<file path="config.mk">
export PLATFORM = ihp-sg13g2
export DESIGN_NAME = axum_ctx_xfer
export DESIGN_NICKNAME = d
export VERILOG_FILES = /design/src/rtl/axum_ctx_xfer.sv
export SDC_FILE = /design/constraint.sdc
export NUM_CORES = 1
export LEC_CHECK = 0
export BUFFER_PORTS_ARGS = -buffer_cell sg13g2_buf_2
export CORE_UTILIZATION = 43
export CTS_CLUSTER_DIAMETER = 120
export DETAILED_ROUTE_END_ITERATION = 10
export PLACE_DENSITY = 0.66
export RECOVER_POWER = 100
export SYNTH_ARGS = -nofsm -noshare
export SYNTH_HDL_FRONTEND = slang
export SYNTH_SLANG_ARGS = --single-unit
</file>
<file path="constraint.sdc">
create_clock -name clk_i -period 2.92 [get_ports clk_i]
set_clock_uncertainty 0.15 [all_clocks]
set_input_delay 0.438 -clock clk_i [delete_from_list [all_inputs] [get_ports clk_i]]
set_output_delay 0.438 -clock clk_i [all_outputs]
set_load 0.05 [all_outputs]
</file>
<file path="src/rtl/axum_ctx_xfer.sv">
// Context copy engine: moves NumWords register-context words from a source window
// to a destination window, one read then one write per word, one transaction outstanding.
module axum_ctx_xfer #(
    parameter int DataWidth    = 32,
    parameter int AddressWidth = 32,
    parameter int NumWords     = 31,
    parameter int FirstReg     = 1
) (
    input  logic                      clk_i,
    input  logic                      rst_ni,
    input  logic                      start_i,
    input  logic [AddressWidth-1:0]   src_base_i,
    input  logic [AddressWidth-1:0]   dst_base_i,
    output logic                      busy_o,
    output logic                      done_o,
    output logic                      err_o,
    output logic                      m_req_o,
    input  logic                      m_gnt_i,
    output logic [AddressWidth-1:0]   m_addr_o,
    output logic                      m_we_o,
    output logic [DataWidth/8-1:0]    m_be_o,
    output logic [DataWidth-1:0]      m_wdata_o,
    input  logic                      m_rvalid_i,
    input  logic [DataWidth-1:0]      m_rdata_i,
    input  logic                      m_err_i
);

    localparam int KW = (NumWords > 1) ? $clog2(NumWords) : 1;

    typedef enum logic [2:0] {
        IDLE    = 3'd0,
        RD_REQ  = 3'd1,
        RD_WAIT = 3'd2,
        WR_REQ  = 3'd3,
        WR_WAIT = 3'd4
    } state_e;

    state_e                    r_state;
    logic [KW-1:0]             r_k;
    logic [AddressWidth-1:0]   r_src;
    logic [AddressWidth-1:0]   r_dst;
    logic [AddressWidth-1:0]   r_addr;
    logic                      r_we;
    logic [DataWidth-1:0]      r_data;
    logic                      r_done;
    logic                      r_err;
    logic [KW-1:0]             w_k_next;
    logic                      w_last;

    // Byte offset of word k inside a window; wraps modulo 2^AddressWidth.
    function automatic logic [AddressWidth-1:0] word_off(input logic [KW-1:0] k);
        logic [AddressWidth-1:0] idx;
        idx = AddressWidth'(FirstReg) + AddressWidth'(k);
        return idx << 2;
    endfunction

    assign w_k_next = r_k + KW'(1);
    assign w_last   = (r_k == KW'(NumWords - 1));

    // Handshake: a request is accepted on a cycle where m_req_o and m_gnt_i are both
    // high; its single response is the next cycle with m_rvalid_i high (m_err_i qualifies it).
    always_ff @(posedge clk_i or negedge rst_ni) begin
        if (!rst_ni) begin
            r_state <= IDLE;
            r_k     <= '0;
            r_src   <= '0;
            r_dst   <= '0;
            r_addr  <= '0;
            r_we    <= 1'b0;
            r_data  <= '0;
            r_done  <= 1'b0;
            r_err   <= 1'b0;
        end else begin
            r_done <= 1'b0;
            case (r_state)
                IDLE: begin
                    if (start_i) begin
                        r_src   <= src_base_i;
                        r_dst   <= dst_base_i;
                        r_k     <= '0;
                        r_err   <= 1'b0;
                        r_addr  <= src_base_i + word_off('0);
                        r_we    <= 1'b0;
                        r_state <= RD_REQ;
                    end
                end
                RD_REQ: begin
                    if (m_gnt_i) r_state <= RD_WAIT;
                end
                RD_WAIT: begin
                    if (m_rvalid_i) begin
                        if (m_err_i) begin
                            r_err   <= 1'b1;
                            r_done  <= 1'b1;
                            r_state <= IDLE;
                        end else begin
                            r_data  <= m_rdata_i;
                            r_addr  <= r_dst + word_off(r_k);
                            r_we    <= 1'b1;
                            r_state <= WR_REQ;
                        end
                    end
                end
                WR_REQ: begin
                    if (m_gnt_i) r_state <= WR_WAIT;
                end
                WR_WAIT: begin
                    if (m_rvalid_i) begin
                        if (m_err_i) begin
                            r_err   <= 1'b1;
                            r_done  <= 1'b1;
                            r_state <= IDLE;
                        end else if (w_last) begin
                            r_done  <= 1'b1;
                            r_state <= IDLE;
                        end else begin
                            r_k     <= w_k_next;
                            r_addr  <= r_src + word_off(w_k_next);
                            r_we    <= 1'b0;
                            r_state <= RD_REQ;
                        end
                    end
                end
                default: r_state <= IDLE;
            endcase
        end
    end

    // Request and busy decode from state alone so reset removes them at once.
    assign m_req_o   = (r_state == RD_REQ) || (r_state == WR_REQ);
    assign busy_o    = (r_state != IDLE);
    assign m_addr_o  = r_addr;
    assign m_we_o    = r_we;
    assign m_wdata_o = r_data;
    assign m_be_o    = '1;
    assign done_o    = r_done;
    assign err_o     = r_err;

endmodule

</file>
==> results of run 1 <==
-- cells by family (layout without fill, tap and decap cells) --
family          after synthesis  in the layout
simple gates                219            219
xor+xnor                     93             93
buf+inv                      99            345
mux                          97             97
compound gates              125            125
other cells                   1              4
flops                       139            139
-- placed cells by master, fill, tap and decap left out, drive strengths merged, types with 6 or more instances in the layout --
| cell | instances |
|---|---|
| nand4 | 14 |
| a21oi | 24 |
| or2 | 6 |
| nand2 | 71 |
| and3 | 11 |
| and2 | 12 |
| xor2 | 29 |
| o21ai | 34 |
| a221oi | 23 |
| a22oi | 31 |
| nand2b | 7 |
| nor3 | 12 |
| a21o | 13 |
| dfrbpq | 139 |
| inv | 46 |
| and4 | 14 |
| mux2 | 97 |
| nor2 | 30 |
| xnor2 | 64 |
| buf | 299 |
| nand3 | 28 |
-- critical path, stage by stage, from the launching register on --
cell and delay (ps):
dfrbpq_1 240, nor2_1 100, nand2_1 150, nand2_1 360
a21o_1 240, or3_1 230, nor2_1 260, buf_8 160
buf_1 220, mux2_1 210
-- state kept, by name (all words and copies together), names as in the netlist --
name / count
done_o: 1
err_o: 1
m_addr_o: 32
m_wdata_o: 32
m_we_o: 1
r_dst: 32
r_k: 5
r_src: 32
r_state: 3
-- where the power goes --
group          switching (mW)  total, mW  internal (mW)
registers               0.497       4.33           3.83
clock network           0.700       2.33           1.63
logic                    1.77       2.88           1.11
-- area by class of cell --
type / count / area share, %
inverter: 35 / 1.11
clock inverter: 11 / 0.350
multi-input combinational: 534 / 37.9
tie: 4 / 0.170
clock buffer: 49 / 8.80
timing repair buffer: 250 / 11.8
sequential: 139 / 39.8
-- worst min path at each step --
stage / from / to / slack (ps) / cells past startpoint
after floorplan: r_src[30] / r_src[30] / 130 / 2
after global placement: m_addr_o[26] / m_addr_o[26] / 120 / 2
after detailed placement: m_addr_o[26] / m_addr_o[26] / 130 / 2
after CTS: m_rvalid_i / r_state[2] / 70 / 2
after global routing: dst_base_i[12] / r_dst[12] / 60 / 2
final: m_rvalid_i / r_state[2] / 110 / 2
-- metrics by stage --
step                      setup slack, ps  total power [mW]
after floorplan                       955              6.40
after global placement                669              7.31
after detailed placement              640              7.33
after CTS                             636              9.69
after global routing                  274              9.96
final                                 484              9.54
-- routing by layer --
metal	vias to the layer above	track usage [%]	wire length [um]	share of wire (%)
Metal5	-	0	36	0.11
Metal2	2965	22.8	16800	53
Metal1	3296	-	-	-
Metal4	4	0.0467	840	2.6
Metal3	137	14.3	14200	44
-- cell usage after synthesis (all sizes together) (14+ instances only) --
master / n / area, um^2
xor2: 29 / 421
and4: 14 / 203
nand4: 14 / 152
a21oi: 24 / 229
nand3: 28 / 254
o21ai: 34 / 308
a221oi: 23 / 334
xnor2: 64 / 929
a22oi: 31 / 336
nor2: 30 / 221
mux2: 97 / 1760
buf: 64 / 666
nand2: 71 / 523
dfrbpq: 139 / 6810
inv: 35 / 191
==> impl.org, run 1 <==
** Placed design
- Detail Placement HPWL :: 25.3 mm
- Cells after DPL :: 962
- Number of buffer cells added on primary ports :: 170
- Placer congestion estimate :: 0.564
- Once placement finished, the instance area stood at 15700 um^2.

** Floorplanning
- Site Rows :: 47
- Measured along the x axis, the die boundary spans 217 um.
- Overall die height :: 217 um
- The initial utilization of the core area, before any placement, comes to 44.1%.
- Io pins :: 175
- The die covers 46900 um^2.
- The core region is 32100 um^2.
- Tap Count :: 0

** Logic synthesis
- Synthesized-area fraction occupied by ao, oa, aoi and oai cells :: 9.68%
- In this run the cell area of the synthesized design comes to 14200 um^2.
- Counting every instance in the synthesized netlist gives 773.
- Summing the areas of all and, or, nand and nor instances in the mapped netlist gives 14.2% of the synthesized area.
- #FFs+latches synth :: 139
- Most used flip-flop cell after synthesis :: dfrbpq_1
- By area, the combinational part of the netlist is dominated by simple AND/OR/NAND/NOR gates.
- Synth unique cells :: 35
- The synthesized netlist devotes 9.52% of its cell area to XOR and XNOR gates.
- Each instance of the synthesized netlist takes up on average 18.3 um^2.
- After synthesis, the share of cell area in mux cells is 12.4%.
- Share of synthesized area occupied by flip-flops and latches :: 48.0%
- Yosys warning count :: 1

** Setup path
- Capture point of the worst reg-to-reg path :: m_wdata_o[29]
- Crit start category :: register
- Type of element capturing the critical path :: register
- Of all nets on the critical path, the largest fanout is 8.
- CP endpoint :: m_wdata_o[29]
- CP required :: 3020 ps
- Crit path from :: r_state[0]
- R2R Path Start :: r_state[0]
- Worst Reg-to-Reg Cells :: 9
- In this run the register-to-register setup slack is 480 ps.
- The worst setup path is of the reg2reg kind.
- At the worst endpoint, the arrival time is 2530 ps.

** Final layout
- Final instance area :: 17100 um^2
- After filler insertion, the fill cell instance count of the layout stands at 1782.
- Layout Cells excl Fill :: 1022
- Share of cells above drive strength 1 :: 15.2%
- Multi-input gate area in the final layout :: 6480 um^2
- Flip-flop and latch area :: 6810 um^2
- Utilization after layout :: 53.2%
- The final layout contains 1115 nets.
- The number of antenna diodes in the final layout is 0.
- The area growth from synthesis to layout is 20.6%.

** Clock tree
- Number of gates resized after cts :: 0
- Number of buffers between clock root and the deepest sink :: 3
- Clock-pin slew was measured on the worst setup and hold paths at 20 ps.
- Num CTS Buffers :: 49
- For the worst-skew pair, the clock arrives at the later sink with an insertion delay of 370 ps.
- TritonCTS clock tree :: built
- For this design, the sink count on the clock tree is 139.
- Hold-fix buffer count after cts :: 0
- Buffer cell driving the clock tree root :: buf_8
- The clock tree synthesis step divided the H-tree into 5 levels.
- Setup bufs post-CTS :: 0

** Global route
- The initial antenna violation count came to 0.
- The via count of the first global-routing pass was 6632.
- Global routing used 9.06% of the available tracks.
- Summed over all layers, the global routing overflow is 0.
- Global-route wire length before repair :: 48.3 mm
- Entering global routing, the biggest net connects 17 pins.

** Detailed routing
- Total Wirelength :: 31.9 mm
- After detailed routing, the average wire length per cell comes to 31.2 um.
- First-pass iteration count of the detailed router :: 5
- In the routed layout, each cell is associated on average with a via count of 6.26.
- The first routing iteration left 416 violations.
- DRC violation count after routing :: 0
- The routed layout has 6402 vias.
- Count of antenna-violating nets left after detailed routing :: 0

** Timing
- Adding up every negative setup slack in the final design gives 0 ps.
- In this run the tightest slew margin relative to its limit is 82.0%.
- The final number of max-transition violations came to 0.
- For the pin with the worst max-slew slack, the measured transition is 452 ps.
- RSZ-0062 raised after global routing :: no
- Final clock period utilization by the worst path :: 83.4%
- Number of max-fanout violations in the final report :: 1
- The number of hold-slack violations in the final timing report came to 0.
- Derived from the worst setup path, the maximum achievable clock frequency is 410 MHz.
- Setup violations remaining at the end of the flow were counted as 0.
- Hold timing on the final database bottoms out at a slack of 105 ps.
- The worst path in the final design needs a cycle of 2440 ps, including I/O delays and setup.

** Hold path
- Kind of path behind the tightest hold check :: in2reg

** Job
- Across the run, the number of max-cap violations was 0.

** Power and ir drop
- Highest ir drop seen on vdd :: 7340 uV
- Dividing total power by cell area gives a power density of 558 nW/um^2.
- Leakage power summed over all cells :: 1050 nW

** Status
- Result of the run :: complete, but fails checks
- The final reports fail on fanout limit.
No activity file was read; power rests on OpenSTA's default activity.
==> run 2: changes to the inputs <==
--- a/config.mk
+++ b/config.mk
@@ -9,7 +9,7 @@
 export CORE_UTILIZATION = 43
 export CTS_CLUSTER_DIAMETER = 120
 export DETAILED_ROUTE_END_ITERATION = 10
-export PLACE_DENSITY = 0.66
+export PLACE_DENSITY = 0.68
 export RECOVER_POWER = 100
 export SYNTH_ARGS = -nofsm -noshare
 export SYNTH_HDL_FRONTEND = slang
==> constraint.sdc (replaced) <==
create_clock -name clk_i -period 2.18 [get_ports clk_i]
set_clock_uncertainty 0.15 [all_clocks]
set_input_delay 0.327 -clock clk_i [delete_from_list [all_inputs] [get_ports clk_i]]
set_output_delay 0.327 -clock clk_i [all_outputs]
set_load 0.05 [all_outputs]
==> run 2 against run 1 <==
Compared with the run above:
- the run still ends with fanout limit unresolved
- via count is 4.5% higher
- core utilization grew 3.8 points
- final cell count grew 7.7%
- non-clock buffer count grew 79
- clock power up 34%
- routed wire length grew 3.1%
- fmax up 20%
- critical path depth rose by 3
- critical path type unchanged
- critical endpoint is now m_addr_o[18]
==> impl.org, run 2 (synthesized netlist as in run 1, its figures left out) <==
** Power and ir drop
- Power density over the cells :: 704 nW/um^2 (was 558 nW/um^2)
- The part of the power in combinational logic was 30.6% (was 30.2%).
- The total net switching power came to 4.01 mW (was 2.97 mW).
- Fraction of power spent switching nets :: 31.1% (about the same)
- Post-layout total power :: 12.9 mW (was 9.54 mW)
- The highest ir drop seen on vdd came to 13600 uV (was 7340 uV).
- Leakage power summed over all cells :: 999 nW (was 1050 nW)
- Sequential share of power :: 45.2% (was 45.4%)
- The portion of total power attributed to the clock network is 24.2% (was 24.5%).
- Internal portion of total power :: 8.89 mW (was 6.57 mW)

** Timing
- Min Tclk post-route :: 2030 ps (was 2440 ps)
- Final clock period utilization by the worst path :: 92.9% (was 83.4%)
- The max-fanout violation count was 1 (unchanged).
- Final Max Slew Viols :: 0 (unchanged)
- The setup TNS came to 0 ps (unchanged).
- Fmax :: 494 MHz (was 410 MHz)
- The final hold slack came to 24.7 ps (was 105 ps).
- The number of hold-slack violations in the final timing report was 0 (unchanged).
- The number of failing setup endpoints in the final timing report was 0 (unchanged).
- Worst slew margin relative to its limit :: 82.5% (was 82.0%)
- The slew at the pin closest to its max-slew limit came to 440 ps (was 452 ps).

** Final layout
- The final instance area came to 18300 um^2 (was 17100 um^2).
- The area taken by flip-flops and latches was 6810 um^2 (unchanged).
- The number of nets in the finished design came to 1194 (was 1115).
- Most common cell after layout, fill and taps aside :: buf_1 (unchanged)
- The fraction of final layout cells sized beyond drive strength 1 was 15.2% (about the same).
- The combined area of the multi-input logic cells is 6490 um^2 (was 6480 um^2).
- Number of inserted diodes :: 0 (unchanged)
- The post-synthesis to final-layout area growth came to 29.2% (was 20.6%).
- Filler Cells Inserted :: 1733 (was 1782)
- Leading cell types in the layout, fill and taps excluded: buf_1 (153), dfrbpq_1 (139), buf_2 (106) (was buf_1 (149), dfrbpq_1 (139), buf_2 (100)).

** Status
- Result of the run :: complete, but fails checks (unchanged)
- Failing checks :: fanout limit (unchanged)

** Global route
- The overall global routing resource usage was 9.20% (was 9.06%).
- Vias in the first global route :: 6939 (was 6632)
- Remaining Overflow, GRT :: 0 (unchanged)
- Largest net degree at the start of global routing :: 17 (unchanged)
- The initial antenna violation count was 0 (unchanged).
- Global-route wire length before repair :: 49.5 mm (was 48.3 mm)

** Job
- Max_cap viols :: 0 (unchanged)

** Setup path
- The slack of the worst reg-to-reg path came to 150 ps (was 480 ps).
- Series of cell instances along the critical path :: buf_1 -> nand2_1 -> xnor2_1 -> and2_1 -> o21ai_1 -> buf_2 -> a21oi_2 -> buf_8 -> nand4_1 -> xnor2_1 -> a221oi_1 -> a22oi_1 (was nor2_1 -> nand2_1 -> nand2_1 -> a21o_1 -> or3_1 -> nor2_1 -> buf_8 -> buf_1 -> mux2_1)
- The maximum single-stage delay on the critical path is 240 ps (was 360 ps).
- Slowest cell on crit path :: dfrbpq_1 (was nand2_1)
- The kind of end point of the critical path is a register (unchanged).
- Crit start category :: register (unchanged)
- Top Family by Delay on Critical Path :: compound AO/OA/AOI/OAI gates (was simple AND/OR/NAND/NOR gates)
- The launch point of the worst reg-to-reg path is r_k[1] (was r_state[0]).
- The total buffers and inverters traversed by the critical path came to 3 (was 2).
- Worst Reg-to-Reg Cells :: 12 (was 9)
- The data required time of the critical path was 2270 ps (was 3020 ps).
- Start-to-end type of the worst setup path :: reg2reg (unchanged)
- The arrival time of data at the critical path endpoint came to 2110 ps (was 2530 ps).
- The capture point of the worst reg-to-reg path is m_addr_o[18] (was m_wdata_o[29]).
- Cell seen most often among critical-path stages :: xnor2_1
- The maximum fanout encountered on the critical timing path was 7 (was 8).

** Detailed routing
- Vias after detailed routing :: 6690 (was 6402)
- The aggregate routed wire length is 32.9 mm (was 31.9 mm).
- Drt wl/cell :: 29.9 um (was 31.2 um)
- Sum of Metal4 wire segment lengths after detailed routing :: 880 um (was 840 um)
- The length of the first detailed-routing pass in iterations was 4 (was 5).
- The ratio of routed vias to standard cells was 6.08 (was 6.26).
- The number of DRC markers after the initial detailed-route iteration came to 364 (was 416).
- The post-route antenna net violation count came to 0 (unchanged).
- DRC violation count after routing :: 0 (unchanged)
- The amount of wire on Metal3 after detailed routing was 14.0 mm (was 14.2 mm).
- The wire length on Metal2 was 18.0 mm (was 16.8 mm).

** Clock tree
- The root cell of the clock tree is buf_8 (unchanged).
- The count of clock tree sinks is 139 (unchanged).
- TritonCTS clock tree :: built (unchanged)
- The post-CTS clock slew at the launch and capture registers of the worst setup and hold paths was 20 ps (about the same).
- Worst-skew pair later-pin latency :: 360 ps (was 370 ps)
- Num CTS Buffers :: 49 (unchanged)
- The buffer depth of the longest clock path was 3 (unchanged).
- The number of levels the H-tree was split into was 5 (unchanged).

** Hold path
- The startpoint of the most critical hold path is src_base_i[5] (was m_rvalid_i).
- Worst hold stages :: 2 (unchanged)
- Hold Path End :: r_src[5] (was r_state[2])
- The kind of path behind the tightest hold check was in2reg (unchanged).

** Floorplanning
- The area enclosed by the die boundary was 46900 um^2 (unchanged).
- Horiz. Die Dim :: 217 um (unchanged)
- The effective utilization at floorplan came to 44.1% (unchanged).
- Overall die height :: 217 um (unchanged)
- Core Area :: 32100 um^2 (unchanged)
- The number of primary I/O pins was 175 (unchanged).
- Site Rows :: 47 (unchanged)
- Tap Count :: 0 (unchanged)

** Placed design
- Standard cell area after detailed placement :: 15800 um^2 (was 15700 um^2)
- The final HPWL from detailed placement is 25.2 mm (was 25.3 mm).
- Number of buffer cells added on primary ports :: 170 (unchanged)
- Placer congestion estimate :: 0.557 (was 0.564)
==> run 2: how the worst max path moves through the flow <==
stage / endpoint / startpoint / slack, ps / cells after the start
after global placement: m_addr_o[31] / src_base_i[2] / 90 / 11
after CTS: m_addr_o[18] / r_k[0] / 120 / 11
after detailed placement: m_addr_o[31] / src_base_i[2] / -8 / 11
after floorplan: m_addr_o[22] / src_base_i[2] / 330 / 12
after global routing: m_addr_o[18] / r_k[2] / -10 / 11
final: m_addr_o[18] / r_k[1] / 150 / 12
==> run 2: timing repair <==
item / in CTS / in global routing
endpoints found under the setup margin: 0 / 13
setup buffers: 0 / 4
resized for setup: 0 / 2
endpoints found under the hold margin: 61 / 6
hold buffers: 61 / 6
==> run 2: layer usage <==
metal	up-vias	GRT usage (%)	share of wire (%)
Metal2	3081	23.6	55
Metal3	154	14.2	43
Metal1	3455	-	-
Metal4	0	0	2.7
Metal5	-	0	0
==> run 2: worst reg2reg max path, stage delays in order (launching register included) <==
cell and delay (ps):
dfrbpq_1 240, buf_1 170, nand2_1 80, xnor2_1 140, and2_1 130, o21ai_1 60
buf_2 120, a21oi_2 160, buf_8 130, nand4_1 130, xnor2_1 130, a221oi_1 180
a22oi_1 90
==> run 2: cell type report <==
type | instances | area share (%)
inverter | 35 | 1.04
timing repair buffer | 329 | 17.6
clock buffer | 49 | 8.21
clock inverter | 11 | 0.327
tie | 4 | 0.159
multi-input combinational | 534 | 35.5
sequential | 139 | 37.2
==> run 2: power by group through the flow <==
stage	combinational (mW)	sequential (mW)	clock, mW
floorplan	2.06	6.51	0
global route	4.25	5.95	3.27
finish	3.95	5.83	3.13
CTS	4.09	5.84	3.15
global placement	3.95	5.84	0
detailed placement	4.00	5.85	0
==> run 2: stage by stage <==
stage	worst slack, ps	cells	utilization, %
after floorplan	326	776	-
after global placement	89.0	970	49.1
after detailed placement	-8.07	970	49.1
after CTS	118	1091	57.1
after global routing	-14.9	1101	57.0
final	154	1101	57.0
